--- src/rtl/c1126_mon_pkg.sv ---
// Shared types and default constants for the c1126 response monitor.
package c1126_mon_pkg;

    typedef enum logic [1:0] {
        StIdle,
        StRun,
        StHold
    } mon_state_e;

    localparam int unsigned DefRespW = 5;
    localparam int unsigned DefSigW  = 16;
    localparam int unsigned DefCntW  = 16;
    localparam logic [15:0] DefPoly  = 16'h1021;
    localparam logic [15:0] DefSeed  = 16'h0000;

endpackage

--- src/rtl/resp_misr.sv ---
// Multiple-input signature register: shift with polynomial feedback, XOR in the sample.
module resp_misr #(
    parameter int unsigned          RESP_W = 5,
    parameter int unsigned          SIG_W  = 16,
    parameter logic [SIG_W-1:0]     POLY   = 16'h1021,
    parameter logic [SIG_W-1:0]     SEED   = 16'h0000
) (
    input  logic              clk,
    input  logic              rst,
    input  logic              load,
    input  logic              en,
    input  logic [RESP_W-1:0] din,
    output logic [SIG_W-1:0]  sig
);

    logic [SIG_W-1:0] sig_q, sig_d;

    always_comb begin
        sig_d = sig_q;
        if (load) begin
            sig_d = SEED;
        end else if (en) begin
            sig_d = {sig_q[SIG_W-2:0], 1'b0} ^ (sig_q[SIG_W-1] ? POLY : '0) ^ SIG_W'(din);
        end
    end

    always_ff @(posedge clk) begin
        if (rst) begin
            sig_q <= SEED;
        end else begin
            sig_q <= sig_d;
        end
    end

    assign sig = sig_q;

endmodule

--- src/rtl/c1126_resp_monitor.sv ---
// Observation-window monitor: compacts c1126 outputs into a MISR, counts response
// changes, and offers the result over a valid/ready handshake.
module c1126_resp_monitor
    import c1126_mon_pkg::*;
#(
    parameter int unsigned      RESP_W = DefRespW,
    parameter int unsigned      SIG_W  = DefSigW,
    parameter int unsigned      CNT_W  = DefCntW,
    parameter logic [SIG_W-1:0] POLY   = SIG_W'(DefPoly),
    parameter logic [SIG_W-1:0] SEED   = SIG_W'(DefSeed)
) (
    input  logic              clk,
    input  logic              rst,
    input  logic              start,
    input  logic [CNT_W-1:0]  win_len,
    input  logic [RESP_W-1:0] resp_in,
    output logic              busy,
    output logic              res_valid,
    input  logic              res_ready,
    output logic [SIG_W-1:0]  sig_out,
    output logic [CNT_W-1:0]  toggles
);

    mon_state_e        state_q, state_d;
    logic [CNT_W-1:0]  len_q, len_d;
    logic [CNT_W-1:0]  cnt_q, cnt_d;
    logic [CNT_W-1:0]  tog_q, tog_d;
    logic [RESP_W-1:0] prev_q, prev_d;
    logic              misr_load, misr_en;

    always_comb begin
        state_d   = state_q;
        len_d     = len_q;
        cnt_d     = cnt_q;
        tog_d     = tog_q;
        prev_d    = prev_q;
        misr_load = 1'b0;
        misr_en   = 1'b0;
        unique case (state_q)
            StIdle: begin
                if (start) begin
                    len_d     = win_len;
                    cnt_d     = '0;
                    tog_d     = '0;
                    misr_load = 1'b1;
                    state_d   = (win_len == '0) ? StHold : StRun;
                end
            end
            StRun: begin
                misr_en = 1'b1;
                prev_d  = resp_in;
                cnt_d   = cnt_q + CNT_W'(1);
                // First sample has no predecessor, so it never counts as a toggle.
                if ((cnt_q != '0) && (resp_in != prev_q) && (tog_q != '1)) begin
                    tog_d = tog_q + CNT_W'(1);
                end
                if (cnt_d == len_q) begin
                    state_d = StHold;
                end
            end
            StHold: begin
                if (res_ready) begin
                    state_d = StIdle;
                end
            end
            default: state_d = StIdle;
        endcase
    end

    always_ff @(posedge clk) begin
        if (rst) begin
            state_q <= StIdle;
            len_q   <= '0;
            cnt_q   <= '0;
            tog_q   <= '0;
            prev_q  <= '0;
        end else begin
            state_q <= state_d;
            len_q   <= len_d;
            cnt_q   <= cnt_d;
            tog_q   <= tog_d;
            prev_q  <= prev_d;
        end
    end

    resp_misr #(
        .RESP_W (RESP_W),
        .SIG_W  (SIG_W),
        .POLY   (POLY),
        .SEED   (SEED)
    ) u_misr (
        .clk  (clk),
        .rst  (rst),
        .load (misr_load),
        .en   (misr_en),
        .din  (resp_in),
        .sig  (sig_out)
    );

    assign busy      = (state_q != StIdle);
    assign res_valid = (state_q == StHold);
    assign toggles   = tog_q;

endmodule
--- config.mk ---
export PLATFORM = ihp-sg13g2
export DESIGN_NAME = c1126_resp_monitor
export DESIGN_NICKNAME = d
export VERILOG_FILES = /design/src/rtl/c1126_mon_pkg.sv /design/src/rtl/resp_misr.sv /design/src/rtl/c1126_resp_monitor.sv
export SDC_FILE = /design/constraint.sdc
export NUM_CORES = 1
export LEC_CHECK = 0
export ABC_AREA = 1
export BUFFER_PORTS_ARGS = -buffer_cell sg13g2_buf_2
export CORE_MARGIN = 30
export CORE_UTILIZATION = 30
export DETAILED_ROUTE_END_ITERATION = 7
export GPL_TIMING_DRIVEN = 1
export PLACE_DENSITY_LB_ADDON = 0.2
export SLEW_MARGIN = 0
export SYNTH_ARGS = -nofsm -noshare
export SYNTH_HDL_FRONTEND = slang
export SYNTH_SLANG_ARGS = --single-unit
export TNS_END_PERCENT = 50
--- constraint.sdc ---
create_clock -name clk -period 3.07 [get_ports clk]
set_clock_uncertainty 0.2 [all_clocks]
set_input_delay 0.614 -clock clk [delete_from_list [all_inputs] [get_ports clk]]
set_output_delay 0.614 -clock clk [all_outputs]
set_load 0.1 [all_outputs]
======== Word-level counts from Yosys, hierarchy flattened ========
Cells that the tools add are included.
W data, S select, Z words.
operators by class
  add/sub/neg operators ................... 2
  bitwise logic cells ..................... 2
  mux-type cells .......................... 13
  equality and inequality tests ........... 9
  reductions and logical operators ........ 12
operators by type and width
  cell                     count
  $pmux W16 S2             2
  $add A16 B1 Y16 const B  2
  $mux W16                 2
  $eq A16 B16 Y1           1
  $logic_not A16 Y1        1
  $ne A16 B16 Y1 const B   1
  $reduce_bool A16 Y1      1
  $xor A16 B16 Y16         1
  $xor A16 B5 Y16          1
  $mux W13                 1
  $mux W2                  4
  $ne A2 B2 Y1 const B     3
  $pmux W2 S3              1
  $reduce_and A3 Y1        2
  $ne A5 B5 Y1             1
  $reduce_and A2 Y1        2
  $reduce_bool A2 Y1       2
  $mux W1                  3
  $eq A2 B1 Y1 const B     1
  $eq A2 B2 Y1 const B     1
  $logic_and A1 B1 Y1      2
  $logic_not A2 Y1         1
  $ne A2 B1 Y1 const B     1
  $reduce_or A2 Y1         1
storage, ports and cells
  register bits ........................... 71
  bits of input ports ..................... 25
  output and inout bits ................... 34
  word-level logic and storage cells ...... 44

======== Longest topological paths before layout ========
Gate-level depths: netlist (run 1).
  depth after elaboration ................. 5
  mapped depth ............................ 21
  gate-level depth less buffers ........... 20

======== By module ========
From an unflattened synthesis (run 1), not the netlist that was laid out.
second synthesis, totals
  cells, all modules ...................... 485
  area total of the unflattened synthesis .. 7,086.7 um^2
modules (own cells, without submodules)
  module              times used  sequential area each (um^2)  cells an instance  area each (um^2)
  c1126_resp_monitor  1           2,694.4                      407                5,640.6
  resp_misr           1           783.8                        78                 1,446.1

======== Worst setup path after synthesis (run 1) ========
OpenSTA, ideal clock, no wires.
  path kind ............................... register -> register
  from .................................... reg tog_q[0] (netlist: toggles[0])
  to ...................................... reg tog_q[7] (netlist: toggles[7])
  buffers on the path ..................... 2
  slack ................................... 657 ps
  required time ........................... 2,746 ps
  period minus slack after synthesis ...... 2,413 ps
  cell stages (with the launch flop) ...... 22
  data arrival time ....................... 2,089 ps
  setup time .............................. 124 ps
  cells stage by stage .................... dfrbpq_1 -> nand2_2 -> nor2_2 -> nand2_2 -> nor2_2 -> nand2_2 -> nor2_2 -> nand2_2 -> nor2_2 -> nand2_2 -> nor2_2 -> nand2_2 -> nor2b_2 -> nand2_2 -> nor2b_2 -> a21oi_1 -> nand3b_1 -> nand2_2 -> buf_8 -> buf_8 -> o21ai_1 -> a21oi_1
on the way
  cells in the longest elaborated chain, start to end .. 4
  elaborated cells on any way between the ends .. 7
  classes of those cells .................. add/sub: 1; eq/ne: 2; mux: 2; reduce/logical: 2
ends and longest elaborated chain
  what                                                     RTL line                  source
  from (decl)                                              c1126_resp_monitor.sv:27  logic [CNT_W-1:0] tog_q, tog_d;
  from (signal assigned)                                   c1126_resp_monitor.sv:81  tog_q <= tog_d;
  branches (longest 4 deep; another with $add A16 B1 Y16)  --
Parallel ways; which one is timed is not known. The select of a mux whose other input is x is not followed.
A chain may end at the register's enable or synchronous reset.

======== Final worst setup path (run 1) ========
  from .................................... reg tog_q[0] (netlist: toggles[0])
  to ...................................... reg tog_q[0] (netlist: toggles[0])
Same word-level chain as after synthesis.

==> flow_summary.json, run 1 <==
{
  "synth_area_leaders": "dfrbpq_1, a21oi_1, nand2_1",
  "first_pass_iters": 4,
  "syn_inst": 492,
  "hp-class": "reg -> reg",
  "grt_max_degree": 17,
  "pin_count": 59,
  "max_freq_ghz": 0.427,
  "slew_violations": 0,
  "period_needed_ns": 2.34,
  "setup_viol": 0,
  "hold_path_startpoint": "len_q[0]",
  "clk_path_buf_depth": 2,
  "via_per_inst": 5.30,
  "cts.clk_slew.worst_paths_ns": 0.03,
  "cts_setup_buffers": 0,
  "layout_setup_ws_ns": 0.728,
  "slew_headroom_pct": 86.3,
  "cts_resized": 0,
  "pwr-share-seq_pct": 46.6,
  "cts_tree": "done",
  "comb_power_share_pct": 16.5,
  "seq_area_frac_synth_pct": 48.7,
  "cp_max_fo": 7,
  "whs_endpoint": "len_q[0]",
  "worstSetupStartpointType": "register",
  "p_sw_share_pct": 24.7,
  "grt_pass1_wl_microns": 23200,
  "drt-metal2-wl_microns": 7750,
  "wl_per_cell_microns": 22.8,
  "drc": 0,
  "root_buffer": "buf_8",
  "pre_cts_ws_ns": 0.720,
  "hold_ws_ns": 0.105,
  "antenna_found_initial": 0,
  "drtIter0Drc": 140,
  "drv_fanout": 1,
  "h-tree-depth": 4,
  "fin_crit_sh_pct": 76.3,
  "nets": 668,
  "p_leak_nw": 933,
  "crit_type": "reg -> reg",
  "dpl.hpwl_microns": 11800,
  "rsz0062_at_grt": "false",
  "powerDensity_nw_per_um2": 341,
  "syn_avg_cell_area_sq_um": 14.5,
  "synth_cell_types": 28,
  "numCtsBuffers": 17,
  "r2r_slack_ns": 0.73,
  "wl_metal4_microns": 159,
  "timing.max_cap.violations": 0,
  "netlist_area_sq_um": 7140,
  "drtAntennaViolNets": 0,
  "postCtsHoldBufs": 0,
  "final_common_cell": "inv_1",
  "yosys_warnings": 1,
  "fin_cells": 650,
  "coreArea_sq_um": 23200,
  "start_util_pct": 30.7,
  "place_congestion": 0.505,
  "power.share.clock_pct": 36.9,
  "critPathCaptureType": "register",
  "dieHeight_microns": 214,
  "diodes": 0,
  "status": "finished, violations left",
  "ff2ff_path_depth": 21,
  "synth_top_area_share_pct": 48.7,
  "p_int_w": 0.00229,
  "tap-cell-count": 0,
  "finalHoldViolCount": 0,
  "portBuffers": 58,
  "yosys.area.top_type": "dfrbpq_1",
  "grt_pass1_vias": 3647,
  "drt-total-wl_microns": 14800,
  "track_usage_pct": 4.53,
  "syn2layout_area_growth_pct": 24.7,
  "reg2reg_from": "toggles[0]",
  "ys_ff_latch": 71,
  "drive_above_1_share_pct": 15.4,
  "p_sw_w": 0.000750,
  "ir_drop_v": 0.00758,
  "dpl.cell_count": 624,
  "route.metal3.wl_microns": 6890,
  "clock-sinks": 71,
  "fin_setup_tns_ns": 0,
  "r2r_end": "toggles[0]",
  "required_ns": 3.04,
  "dieArea_sq_um": 45900,
  "violations": "max-fanout violations",
  "dieWidth_microns": 214,
  "vias": 3446,
  "rows": 40,
  "holdPathStages": 2,
  "worstPathArrival_ns": 2.31,
  "layout_common_cells": "inv_1, nand2_1, dfrbpq_1, tiehi, a21oi_1",
  "clkLatencyLatePin_ns": 0.30,
  "gr-total-overflow": 0,
  "tightestPinTransition_ns": 0.342
}
==> power by group through the flow <==
stage               registers (W)  logic (W)  clock network, W
global placement          0.00143   0.000505                 0
detailed placement        0.00143   0.000507                 0
global route              0.00142   0.000557           0.00119
finish                    0.00142   0.000503           0.00112
CTS                       0.00142   0.000509           0.00114
floorplan                 0.00155   0.000275                 0
==> per-layer routing <==
layer | vias up | GRT usage, % | share of wire (%)
Metal1 | 1907 | - | -
Metal5 | - | 0 | 0
Metal3 | 35 | 7.80 | 47
Metal4 | 0 | 0 | 1.1
Metal2 | 1504 | 10.6 | 52
==> registers in the layout, summed over array words and instances, names as in the netlist <==
signal and cells:
state_q 2, prev_q 5, u_misr.sig 16, cnt_q 16
toggles 16, len_q 16
==> layout make-up <==
cell class	instances	area, sq um
Fill cell	1506	14300
Timing Repair Buffer	88	744
Multi-Input combinational cell	322	2980
Tie cell	71	515
Sequential cell	71	3480
Clock buffer	17	749
Inverter	72	394
Clock inverter	9	49.0
==> worst max-delay path, cell delays in order (launching register included) <==
cell	delay (ns)
dfrbpq_1	0.22
nand2_2	0.08
nor2_2	0.07
nand2_2	0.07
nor2_2	0.07
nand2_2	0.07
nor2_2	0.07
nand2_2	0.07
nor2_2	0.08
nand2_2	0.07
nor2_2	0.10
nand2_2	0.09
nor2b_2	0.08
nand2_2	0.08
nor2b_2	0.08
a21oi_1	0.07
nand3b_1	0.09
nand2_2	0.13
inv_2	0.08
buf_1	0.17
o21ai_1	0.08
a21oi_1	0.07
==> worst max-delay path by stage <==
stage                       end  slack [ns]  cells past startpoint  startpoint
floorplan            toggles[7]        0.66                     21  toggles[0]
global placement     toggles[1]        0.75                     21  toggles[0]
detailed placement   toggles[0]        0.72                     21  toggles[0]
CTS                  toggles[0]        0.71                     21  toggles[0]
global route        toggles[13]        0.50                     21  toggles[0]
finish               toggles[0]        0.73                     21  toggles[0]
==> metrics by stage <==
stage | power [W] | util (%) | area [sq um]
after floorplan | 0.00182 | - | 7650
after global placement | 0.00193 | 34.9 | 8110
after detailed placement | 0.00194 | 34.9 | 8110
after CTS | 0.00307 | 38.3 | 8910
after global routing | 0.00317 | 38.3 | 8910
final | 0.00304 | 38.3 | 8910
==> cell families after synthesis <==
group / share of synthesized area, %
flops: 48.7
buf+inv: 9.51
simple gates: 21.8
other cells: 0.102
compound gates: 15.8
xor+xnor: 4.07
==> cells in the mapped netlist, drive strengths merged <==
| cell type | instances |
|---|---|
| and2 | 1 |
| o21ai | 35 |
| nor4 | 8 |
| nand3b | 1 |
| xor2 | 6 |
| nor2b | 3 |
| buf | 26 |
| nor3 | 14 |
| dfrbpq | 71 |
| a221oi | 2 |
| nand4 | 5 |
| inv | 72 |
| a22oi | 11 |
| nand2 | 85 |
| a21oi | 68 |
| nand3 | 23 |
| tiehi | 1 |
| a21o | 3 |
| nor2 | 38 |
| nand2b | 5 |
| xnor2 | 14 |
Note: power is estimated with default switching activity, not from simulation.
==> run 2: changes to the inputs <==
==> constraint.sdc (replaced) <==
create_clock -name clk -period 2.1 [get_ports clk]
set_clock_uncertainty 0.2 [all_clocks]
set_input_delay 0.42 -clock clk [delete_from_list [all_inputs] [get_ports clk]]
set_output_delay 0.42 -clock clk [all_outputs]
set_load 0.1 [all_outputs]
==> flow_summary.json, run 2 (same netlist as run 1, synthesis figures left out) <==
{
  "status": "finished, violations left",
  "violations": "max-fanout violations, negative setup slack",
  "period_needed_ns": 2.13,
  "drv_fanout": 1,
  "crit_type": "reg -> reg",
  "cts_tree": "done",
  "via_per_inst": 5.13,
  "h-tree-depth": 4,
  "finalHoldViolCount": 0,
  "first_pass_iters": 4,
  "finalPower_w": 0.00452,
  "drt-total-wl_microns": 15000,
  "gr-total-overflow": 0,
  "ir_drop_v": 0.00465,
  "fin_crit_sh_pct": 102,
  "drive_above_1_share_pct": 18.1,
  "nets": 712,
  "clk_path_buf_depth": 2,
  "dieHeight_microns": 214,
  "antenna_found_initial": 0,
  "tap-cell-count": 0,
  "portBuffers": 58,
  "drc": 0,
  "pin_count": 59,
  "dieArea_sq_um": 45900,
  "grt_pass1_vias": 3570,
  "numCtsBuffers": 17,
  "cts.clk_slew.worst_paths_ns": 0.03,
  "slew_violations": 0,
  "syn2layout_area_growth_pct": 31.3,
  "coreArea_sq_um": 23200,
  "wl_metal4_microns": 357,
  "cp_max_fo": 5,
  "drtIter0Drc": 117,
  "dieWidth_microns": 214,
  "diodes": 0,
  "hp-class": "reg -> reg",
  "wl_per_cell_microns": 21.5,
  "rows": 40,
  "final_common_cell": "inv_1",
  "drt-metal2-wl_microns": 8030,
  "place_congestion": 0.506,
  "route.metal3.wl_microns": 6650,
  "layout_common_cells": "inv_1, buf_1, tiehi",
  "worstSetupStartpointType": "register",
  "timing.max_cap.violations": 0,
  "critPathCaptureType": "register",
  "root_buffer": "buf_8",
  "fin_util_pct": 40.4,
  "clock-sinks": 71,
  "tightestPinTransition_ns": 0.426,
  "grt_max_degree": 17,
  "drtAntennaViolNets": 0,
  "setup_viol": 2,
  "powerDensity_nw_per_um2": 482,
  "pre_cts_ws_ns": -0.0340,
  "clkLatencyLatePin_ns": 0.30,
  "track_usage_pct": 4.47,
  "vias": 3592,
  "rsz0062_at_grt": "true",
  "grt_pass1_wl_microns": 22800,
  "dpl.hpwl_microns": 11600,
  "p_leak_nw": 905,
  "layout_setup_ws_ns": -0.0324,
  "required_ns": 2.07,
  "slew_headroom_pct": 83.0,
  "start_util_pct": 30.7,
  "max_freq_ghz": 0.469,
  "worstPathArrival_ns": 2.11
}
==> run 2: cell types whose count changed in the layout (fill, tap and decap cells not counted), sizes merged <==
cell / previous run / this run
buf: 105 / 155
==> run 2: worst paths after layout <==
| path | start | cells past startpoint | slack (ns) | endpoint |
|---|---|---|---|---|
| worst max register to register | toggles[0] | 21 | -0.03 | toggles[10] |
| worst min-delay path | len_q[6] | 2 | 0.10 | len_q[6] |
| worst max-delay path | toggles[0] | 21 | -0.03 | toggles[10] |
| worst min register to register | len_q[6] | 2 | 0.10 | len_q[6] |
==> run 2: cell type report <==
cell class,count,area (sq um)
Tie cell,71,515
Fill cell,1508,13800
Timing Repair Buffer,132,1100
Clock inverter,9,49.0
Inverter,72,399
Multi-Input combinational cell,322,3030
Sequential cell,71,3490
Clock buffer,23,793
==> run 2: metal layers <==
layer,GRT usage (%),vias up,part of all wire [%]
Metal5,0,-,0
Metal4,0.153,0,2.4
Metal3,7.20,48,44
Metal2,10.9,1543,53
Metal1,-,2001,-
==> run 2: where the power goes <==
part / total (W) / switching, W / internal, W
combinational: 0.000775 / 0.000559 / 0.000217
clock: 0.00167 / 0.000487 / 0.00118
sequential: 0.00207 / 0.0000571 / 0.00201
==> run 2: what timing repair did <==
item / 4_1_cts / 5_1_grt
endpoints found under the setup margin: 10 / 19
pin swaps: 9 / 21
setup buffers: 16 / 16
hold buffers: 0 / 0
gates resized for setup: 5 / 19
==> run 2: worst max-delay path, cell delays in order, from the launching register on <==
cell and delay (ns):
dfrbpq_2 0.19, nand2_2 0.07, nor2_2 0.08, nand2_2 0.07, nor2_2 0.08, nand2_2 0.07, nor2_2 0.08, nand2_2 0.08
nor2_2 0.08, nand2_2 0.07, nor2_2 0.08, nand2_2 0.07, nor2b_2 0.07, nand2_2 0.06, nor2b_2 0.08, a21oi_2 0.07
nand3b_1 0.08, nand2_2 0.11, buf_2 0.11, o21ai_1 0.04, nand2_1 0.09, a21oi_2 0.07
==> run 2: metrics by stage <==
step / hold WS [ns] / cell area (sq um) / TNS, ns / cells
2_1_floorplan: 0.0736 / 7680 / -1.29 / 562
3_3_place_gp: 0.0905 / 8210 / 0 / 637
3_5_place_dp: 0.0917 / 8210 / -0.0911 / 637
4_1_cts: 0.105 / 9190 / -0.0230 / 685
5_1_grt: 0.104 / 9380 / -2.66 / 700
6_report: 0.100 / 9380 / -0.0560 / 700
